[config.mk]
export PLATFORM = ihp-sg13g2
export DESIGN_NAME = instr_fetch_queue
export DESIGN_NICKNAME = d
export VERILOG_FILES = /design/src/rtl/instr_fetch_queue.sv
export SDC_FILE = /design/constraint.sdc
export NUM_CORES = 1
export LEC_CHECK = 0
export BUFFER_PORTS_ARGS = -buffer_cell sg13g2_buf_4
export CAP_MARGIN = 20
export CORE_UTILIZATION = 46
export DETAILED_ROUTE_END_ITERATION = 8
export GPL_TIMING_DRIVEN = 0
export PLACE_DENSITY_LB_ADDON = 0.15
export RECOVER_POWER = 50
export SLEW_MARGIN = 20
export SYNTH_ARGS = -nofsm -noshare
export SYNTH_HDL_FRONTEND = slang
export SYNTH_SLANG_ARGS = --single-unit
[constraint.sdc]
create_clock -name clk -period 2.39 [get_ports clk]
set_input_delay 0.239 -clock clk [delete_from_list [all_inputs] [get_ports clk]]
set_output_delay 0.239 -clock clk [all_outputs]
set_load 0.005 [all_outputs]
[src/rtl/instr_fetch_queue.sv]
// rtl/instr_fetch_queue.sv - fetch-to-decode instruction queue
//
// Purpose: buffers fetched {pc, instr} pairs in a DEPTH-entry FIFO and
// presents the head entry to decode. When empty, decode sees a canonical
// NOP with pc/pc+4 of zero, so no stale opcode reaches the decoder.
//
// Ports:
//   clk, reset      rising-edge clock, asynchronous active-high reset
//   flushF          redirect; empties the queue, overrides push/pop
//   instrF, pcF     fetched instruction and its PC
//   validF/readyF   fetch-side handshake (push)
//   instrD, pcD     head entry (NOP_INSTR / 0 when empty)
//   pcPlus4D        pcD + 4 with carry dropped (0 when empty)
//   validD/readyD   decode-side handshake (pop)
//   countQ          current occupancy
module instr_fetch_queue #(
  parameter int               DEPTH     = 4,
  parameter int               XLEN      = 32,
  parameter logic [XLEN-1:0]  NOP_INSTR = 32'h0000_0013
) (
  input  logic                       clk,
  input  logic                       reset,
  input  logic                       flushF,
  input  logic [XLEN-1:0]            instrF,
  input  logic [XLEN-1:0]            pcF,
  input  logic                       validF,
  output logic                       readyF,
  output logic [XLEN-1:0]            instrD,
  output logic [XLEN-1:0]            pcD,
  output logic [XLEN-1:0]            pcPlus4D,
  output logic                       validD,
  input  logic                       readyD,
  output logic [$clog2(DEPTH+1)-1:0] countQ
);

  localparam int PW = $clog2(DEPTH);
  localparam int CW = $clog2(DEPTH + 1);
  localparam logic [CW-1:0] FULL_COUNT = CW'(DEPTH);

  logic [XLEN-1:0] r_pc_mem    [DEPTH];
  logic [XLEN-1:0] r_instr_mem [DEPTH];
  logic [PW-1:0]   r_wr_ptr;
  logic [PW-1:0]   r_rd_ptr;
  logic [CW-1:0]   r_count;

  logic            w_push;
  logic            w_pop;
  logic [XLEN-1:0] w_head_pc;
  logic [XLEN-1:0] w_head_instr;

  // Handshake outputs come from the registered count only, so neither
  // side's request can ripple combinationally into the other's ready.
  assign readyF = (r_count != FULL_COUNT);
  assign validD = (r_count != '0);
  assign countQ = r_count;

  assign w_push = validF & readyF & ~flushF;
  assign w_pop  = validD & readyD & ~flushF;

  assign w_head_pc    = r_pc_mem[r_rd_ptr];
  assign w_head_instr = r_instr_mem[r_rd_ptr];

  assign instrD   = validD ? w_head_instr : NOP_INSTR;
  assign pcD      = validD ? w_head_pc : '0;
  assign pcPlus4D = validD ? (w_head_pc + XLEN'(4)) : '0;

  // Pointers and occupancy; pointers wrap naturally since DEPTH is 2^PW.
  always_ff @(posedge clk or posedge reset) begin
    if (reset) begin
      r_wr_ptr <= '0;
      r_rd_ptr <= '0;
      r_count  <= '0;
    end else if (flushF) begin
      r_wr_ptr <= '0;
      r_rd_ptr <= '0;
      r_count  <= '0;
    end else begin
      if (w_push) r_wr_ptr <= r_wr_ptr + PW'(1);
      if (w_pop)  r_rd_ptr <= r_rd_ptr + PW'(1);
      case ({w_push, w_pop})
        2'b10:   r_count <= r_count + CW'(1);
        2'b01:   r_count <= r_count - CW'(1);
        default: r_count <= r_count;
      endcase
    end
  end

  // Entry storage needs no reset: validD masks unwritten slots.
  always_ff @(posedge clk) begin
    if (w_push) begin
      r_pc_mem[r_wr_ptr]    <= pcF;
      r_instr_mem[r_wr_ptr] <= instrF;
    end
  end

endmodule
# Word level (Yosys, flattened, before mapping)
# Memory sizes are Yosys's and may differ from the RTL's.
# Index checks and enable logic that the tools add are counted.
[totals]
reg_bits = 7
mem_count = 2
elab_cells = 33
in_bits = 69
mem_bits_rw = 256
[mem_list]
columns = ["memory", "depth", "width", "rd", "rd_clocked_by_memory_dff", "write_ports", "line_no", "rtl"]
rows = [
  ["r_instr_mem", 4, 32, 1, 0, 1, "41", "logic [XLEN-1:0] r_instr_mem [DEPTH];"],
  ["r_pc_mem", 4, 32, 1, 0, 1, "40", "logic [XLEN-1:0] r_pc_mem [DEPTH];"],
]
[classes]
bitwise = 5
add_sub_neg = 5
mux = 11
eq_ne = 3
n_reduce_logical = 4
[ops]
columns = ["cell", "count"]
rows = [
  ["2-to-1 mux 32 bit", 3],
  ["adder 32 x 3 -> 32 bit, second input constant", 1],
  ["2-to-1 mux 2 bit", 4],
  ["one-hot mux 3 bit (2 select lines)", 1],
  ["nonzero test 3 bit", 2],
  ["adder 2 x 1 -> 2 bit, second input constant", 2],
  ["bitwise AND 1 bit", 4],
  ["nonzero test 2 bit", 2],
  ["adder 3 x 1 -> 3 bit, second input constant", 1],
  ["2-to-1 mux 3 bit", 1],
  ["inequality test 3 bit, second input constant", 1],
  ["subtractor 3 x 1 -> 3 bit, second input constant", 1],
  ["== test 2 x 1 -> 1 bit, second input constant", 1],
  ["== test 2 bit, second input constant", 1],
  ["2-to-1 mux 1 bit", 2],
  ["inverter 1 bit", 1],
]

# Logic depth before layout (Yosys ltp)
# Gate-level depths: netlist (run 1).
[depth]
ltp_word = 6
ltp_mapped = 9

# Worst setup path after synthesis (run 1)
# Ideal clock, no wire load.
[synth_timing]
path_type = "register to output"
startpoint = "register r_rd_ptr[0]"
endpoint = "output pcPlus4D[22]"
required_ns = 2.151
stages_incl_launch_ff = 10
setup_slack_ns = 0.819
n_path_buf = 4
t_arrival_ns = 1.332
path_cell_list = "dfrbpq_1 buf_8 buf_16 mux4_1 and4_1 buf_8 nand3_1 buf_4 nor3_2 mux2_1"
[synth_via]
elab_chain_len = 3
[synth_rtl]
columns = ["element", "line_no", "rtl"]
rows = [
  ["start, declared", "43", "logic [PW-1:0] r_rd_ptr;"],
  ["start signal, assigned", "79", "if (w_pop) r_rd_ptr <= r_rd_ptr + PW'(1);"],
  ["memory (4 x 32 bit)", "-", ""],
  ["adder 32 x 3 -> 32 bit", "65", "assign pcPlus4D = validD ? (w_head_pc + XLEN'(4)) : '0;"],
  ["2-to-1 mux 32 bit", "65", ""],
  ["end, declared", "30", "output logic [XLEN-1:0] pcPlus4D,"],
]
# No other way between the ends.

# Worst setup path in the final report (run 1)
[layout_timing]
startpoint = "register r_rd_ptr[0]"
endpoint = "output pcPlus4D[29]"
# Same word-level chain as after synthesis.

==> results.py, run 1 <==
metrics = {
    "power_and_ir_drop": {
        "internal_power_mw": 12.1,
        "p_seq_share_pct": 53.5,
        "vdd_drop_max_mv": 5.30,
        "p_switching_mw": 2.86,
        "p_comb_share_pct": 19.5,
        "swShare_pct": 19.1,
        "power_density_nw_per_um2": 499,
        "p_leak_nw": 1410,
        "clkPwrFrac_pct": 26.9,
    },
    "setup_path": {
        "rr_worst_depth": 11,
        "r2r_start": "countQ[0]",
        "end_kind": "primary output",
        "reg2reg_to": "r_instr_mem[1][15]",
        "critPathKind": "flop to primary output",
        "regToRegSetupSlack_ns": 0.25,
        "cp_max_fo": 8,
        "cp-start-kind": "flop",
        "cp.arrival_ns": 2.05,
        "cp.required_ns": 2.15,
    },
    "clock_network": {
        "cts_buffer_depth": 3,
        "clkSlewWorstSetupHoldPaths_ns": 0.03,
        "clk_latency_ns": 0.30,
        "cts-root-buf": "buf_8",
        "numCtsBuffers": 42,
        "htreeDepth": 3,
        "cts_tree": "done",
        "cts_sinks": 263,
        "postCtsHoldBufs": 0,
    },
    "global_route": {
        "grt_pass1_wl_mm": 67.9,
        "grt_pass1_vias": 8901,
        "grt.overflow.total": 0,
        "antenna_found_initial": 0,
        "grt_max_degree": 9,
        "grt_use_total_pct": 8.98,
    },
    "routing": {
        "wl_per_cell_um": 32.2,
        "drt-initial-drc-count": 317,
        "postRouteWirelength_mm": 45.9,
        "dr_wl_metal4_um": 813,
        "dr_wl_metal3_mm": 20.4,
        "drc": 0,
        "via_count": 8073,
        "viasPerCell": 5.67,
        "drt-pass1-iter-count": 5,
        "drt.antenna.violating_nets": 0,
        "wl_metal2_mm": 24.7,
    },
    "synth": {
        "ys_ff_latch": 263,
        "syn_area_per_cell_um2": 26.2,
        "syn_inst": 876,
        "ys_types": 32,
        "ys.flop_type": "dfrbpq_1",
        "synth-seq-area-share_pct": 56.2,
        "yosys_warnings": 1,
        "synth_area_um2": 22900,
    },
    "die": {
        "die_h_um": 258,
        "coreArea_um2": 48800,
        "die_x_um": 258,
        "row_count": 58,
        "initial_core_util_pct": 47.0,
        "num_io_pins": 170,
        "tap_cells": 0,
        "dieArea_um2": 66700,
    },
    "placement": {
        "place_congestion": 0.499,
        "dp_hpwl_mm": 35.7,
        "dp_cells": 1355,
        "place_area_um2": 27600,
        "port_buffers": 168,
    },
    "worst_hold_path": {
        "min_to": "r_pc_mem[3][3]",
        "min_delay_path_depth": 2,
        "holdCritPathClass": "primary input to flop",
        "hp-start": "pcF[3]",
    },
    "timing": {
        "finalCritPeriodShare_pct": 95.7,
        "fin_crit_ns": 2.29,
        "setup_viol": 0,
        "max_freq_ghz": 0.437,
        "slew_headroom_pct": 86.9,
        "fin_skew_ns": 0.00743,
        "final_hold_viol_count": 0,
        "fanout_violations": 0,
        "rsz0062_at_grt": "no",
        "slew_violations": 0,
        "worstMarginPinSlew_ns": 0.328,
    },
    "job": {
        "max_cap_viol_count": 0,
    },
    "final_layout": {
        "final_cells": 1424,
        "design_area_um2": 30000,
        "final_common_cell": "mux2_1",
        "final_cell_mix": "mux2_1, dfrbpq_1, tiehi, buf_4, buf_1",
        "area_growth_pct": 30.9,
        "drive_gt1_share_pct": 17.3,
        "antennaDiodeCount": 0,
        "final_nets": 1487,
    },
    "outcome": {
        "status": "finished clean",
    },
}
## cell type report
class,count,area [um^2]
Clock inverter,1,5.44
Tie cell,256,1860
Inverter,11,59.9
Sequential cell,263,12900
Multi-Input combinational cell,532,9300
Fill cell,2367,18800
Clock buffer,49,2030
Timing Repair Buffer,243,3180
Buffer,69,699
## power by group through the flow
stage | logic (mW) | clock network, mW | registers [mW]
after CTS | 2.95 | 4.08 | 8.02
after global routing | 3.17 | 4.25 | 8.11
final | 2.93 | 4.03 | 8.01
after floorplan | 1.82 | 0 | 7.90
after global placement | 2.77 | 0 | 8.04
after detailed placement | 2.88 | 0 | 8.06
## through the flow
stage	hold slack, ns	total power [mW]	utilization, %	setup WS [ns]	setup TNS, ns
4_1_cts	0.106	15.0	61.3	0.0144	0
3_3_place_gp	0.308	10.8	55.7	0.479	0
2_1_floorplan	0.299	9.72	-	0.819	0
3_5_place_dp	0.309	10.9	56.6	-0.904	-28.88
5_1_grt	0.0980	15.5	61.5	0.0113	0
6_report	0.137	15.0	61.5	0.103	0
## metal layers
metal	share of wire, %	track usage, %	vias up
Metal1	-	-	4301
Metal2	54	22.1	3686
Metal5	0.015	0	-
Metal4	1.8	0.155	2
Metal3	44	14.4	84
## logic make-up (layout without fill, tap and decap cells)
family,Yosys count,after routing,synth area share [%]
simple gates,166,166,6.70
compound gates,17,17,0.696
flops,263,263,56.2
other cells,1,256,0.0317
xor+xnor,16,16,1.01
mux,333,333,31.9
buf+inv,80,373,3.43
## how the worst max path moves through the flow
| stage | endpoint | start | cells after the start | slack, ns |
|---|---|---|---|---|
| 6_report | pcPlus4D[29] | r_rd_ptr[0] | 12 | 0.10 |
| 5_1_grt | pcPlus4D[31] | r_rd_ptr[0] | 12 | 0.01 |
| 4_1_cts | pcPlus4D[23] | r_rd_ptr[0] | 12 | 0.01 |
| 3_5_place_dp | pcPlus4D[0] | r_rd_ptr[0] | 13 | -0.90 |
| 3_3_place_gp | pcPlus4D[0] | r_rd_ptr[1] | 8 | 0.48 |
| 2_1_floorplan | pcPlus4D[22] | r_rd_ptr[0] | 9 | 0.82 |
## state kept, by name, indices dropped and copies added, names as in the netlist
signal and flops:
r_wr_ptr 2, r_instr_mem 128, r_rd_ptr 2, r_pc_mem 128
countQ 3
## cell usage after synthesis, types with 2 or more instances
master,n,area [um^2]
mux2_1,269,4880
dfrbpq_1,263,12900
mux4_1,64,2440
and3_1,4,50.8
nor3_1,8,72.6
xnor2_1,5,72.6
nand4_1,7,76.2
or2_1,3,27.2
a21oi_1,9,81.6
and2_1,62,562
buf_4,4,58.1
inv_1,11,59.9
nor3_2,4,65.3
nor2b_1,2,18.1
buf_1,20,145
nor2_1,36,261
nand3_1,9,81.6
or3_1,5,63.5
nand2_1,10,72.6
nor4_1,8,87.1
buf_8,3,70.8
nand2b_1,3,27.2
xor2_1,11,160
buf_16,2,90.7
and4_1,3,43.5
buf_2,40,363
o21ai_1,6,54.4
## what timing repair did
action	CTS	global route
endpoints found under the setup margin	78	53
hold endpoints to repair	0	0
setup buffers	13	6
resized for setup	39	21
pin swaps	3	6
## worst max-delay path, cell delays in order, from the launching register on
cell and delay [ns]:
dfrbpq_1 0.19, buf_8 0.09, buf_16 0.07, buf_8 0.10, buf_16 0.09, buf_8 0.09, mux4_1 0.27, and4_1 0.17
nand4_1 0.15, buf_1 0.12, nor4_2 0.12, mux2_1 0.21, buf_4 0.08
No activity file was read; power rests on OpenSTA's default activity.
==> run 2: changes to the inputs <==
- CORE_UTILIZATION: 46 -> 50
==> results.py, run 2 (synthesis gave the netlist of run 1 again) <==
metrics = {
    "setup_path": {
        "worstSetupEndpoint": "pcPlus4D[5]",
        "reg2reg_to": "r_instr_mem[0][23]",
        "end_kind": "primary output",
        "cp_max_fo": 8,
        "r2r_start": "countQ[0]",
        "critPathKind": "flop to primary output",
        "cp.required_ns": 2.15,
        "rr_worst_depth": 11,
        "regToRegSetupSlack_ns": 0.22,
        "cp.arrival_ns": 2.07,
        "cpMostUsedCell": "buf_1",
        "cp-startpoint": "r_rd_ptr[0]",
        "crit_path_max_incr_delay_ns": 0.24,
        "cp-start-kind": "flop",
        "path_cells": "buf_8 -> buf_16 -> buf_8 -> mux4_1 -> buf_1 -> buf_1 -> buf_1 -> buf_1 -> buf_1 -> buf_1 -> buf_1 -> buf_1 -> buf_1 -> nand3_1 -> xor2_1 -> nor2_1 -> buf_4",
        "crit_slowest_cell": "mux4_1",
    },
    "final_layout": {
        "drive_gt1_share_pct": 16.8,
        "final_common_cell": "mux2_1",
        "n_fill_cell": 2027,
        "antennaDiodeCount": 0,
        "final_cells": 1435,
        "area_growth_pct": 30.9,
        "final_cell_mix": "mux2_1, dfrbpq_1, tiehi, buf_4, buf_1",
        "final_nets": 1498,
    },
    "power_and_ir_drop": {
        "power_density_nw_per_um2": 499,
        "vdd_drop_max_mv": 12.1,
        "p_leak_nw": 1190,
        "finalPower_mw": 15.0,
    },
    "die": {
        "tap_cells": 0,
        "die_x_um": 249,
        "die_h_um": 249,
        "dieArea_um2": 62100,
        "row_count": 56,
        "coreArea_um2": 45200,
        "num_io_pins": 170,
        "initial_core_util_pct": 50.7,
    },
    "job": {
        "max_cap_viol_count": 0,
    },
    "timing": {
        "worstMarginPinSlew_ns": 0.316,
        "slew_headroom_pct": 87.4,
        "fin_skew_ns": 0.0153,
        "slew_violations": 0,
        "fin_crit_ns": 2.31,
        "final_hold_viol_count": 0,
        "holdWs_ns": 0.132,
        "fanout_violations": 0,
        "finalCritPeriodShare_pct": 96.7,
        "max_freq_ghz": 0.433,
        "setup_viol": 0,
    },
    "clock_network": {
        "numCtsBuffers": 42,
        "clkSlewWorstSetupHoldPaths_ns": 0.02,
        "cts_buffer_depth": 3,
        "clk_latency_ns": 0.31,
        "htreeDepth": 3,
        "cts_sinks": 263,
        "cts-root-buf": "buf_8",
        "postCtsHoldBufs": 0,
        "cts_tree": "done",
    },
    "global_route": {
        "grt.overflow.total": 0,
        "antenna_found_initial": 0,
        "grt_pass1_vias": 8953,
        "grt_max_degree": 9,
        "grt_pass1_wl_mm": 67.7,
        "grt_use_total_pct": 9.54,
    },
    "routing": {
        "postRouteWirelength_mm": 45.3,
        "drt-initial-drc-count": 320,
        "drc": 0,
        "wl_per_cell_um": 31.5,
        "viasPerCell": 5.73,
        "drt.antenna.violating_nets": 0,
        "via_count": 8216,
        "drt-pass1-iter-count": 4,
    },
    "placement": {
        "dp_hpwl_mm": 35.0,
        "dp_cells": 1355,
        "place_congestion": 0.500,
        "port_buffers": 168,
    },
    "outcome": {
        "status": "finished clean",
    },
    "worst_hold_path": {
        "holdCritPathClass": "primary input to flop",
    },
}
run 2: cell types whose count changed in the layout (fill, tap and decap cells not counted), sizes merged:
cell | previous run | this run
buf | 335 | 346
run 2: cell type report:
cell class | instances | area (um^2) | area share, %
timing repair buffer | 255 | 3220 | 10.7
sequential | 263 | 12900 | 42.9
multi-input combinational | 532 | 9280 | 30.9
tie | 256 | 1860 | 6.19
buffer | 68 | 680 | 2.27
clock buffer | 49 | 2030 | 6.75
clock inverter | 1 | 5.44 | 0.0181
inverter | 11 | 59.9 | 0.199
run 2: metrics by stage:
stage               utilization, %  TNS (ns)  setup slack [ns]  area, um^2
finish                        66.4         0            0.0797       30000
global route                  66.4   -0.0913           -0.0539       30000
CTS                           66.0         0            0.0149       29900
detailed placement            61.1    -30.25            -0.910       27600
global placement              60.2         0             0.516       27200
floorplan                        -         0             0.819       24800
run 2: power by group:
part	switching, mW	total, mW	internal, mW
registers	0.416	8.02	7.61
clock network	1.33	4.03	2.70
logic	1.12	2.92	1.80
total	2.87	15.0	12.1
run 2: critical path, delay by kind of cell, from the launching register on:
family | cells | cell delay (ns)
buf+inv | 13 | 1.06
flops | 1 | 0.18
simple gates | 2 | 0.18
xor+xnor | 1 | 0.12
mux | 1 | 0.24
run 2: metal layers:
layer	routed length (um)	vias up	global-route usage, %
Metal1	-	4327	-
Metal2	24600	3809	23.6
Metal3	20100	78	15.3
Metal4	456	2	0
Metal5	10	-	0
run 2: how the worst min path moves through the flow:
stage / cells past startpoint / startpoint / slack [ns] / to
3_5_place_dp: 1 / r_pc_mem[2][20] / 0.31 / r_pc_mem[2][20]
5_1_grt: 2 / pcF[19] / 0.09 / r_pc_mem[3][19]
3_3_place_gp: 1 / r_pc_mem[2][14] / 0.31 / r_pc_mem[2][14]
2_1_floorplan: 1 / r_instr_mem[1][27] / 0.30 / r_instr_mem[1][27]
6_report: 2 / pcF[19] / 0.13 / r_pc_mem[3][19]
4_1_cts: 2 / pcF[19] / 0.11 / r_pc_mem[3][19]
run 2: repair_timing:
item	CTS	global route
pin swaps	2	5
setup buffers	10	22
endpoints found under the setup margin	74	48
gates resized for setup	34	15
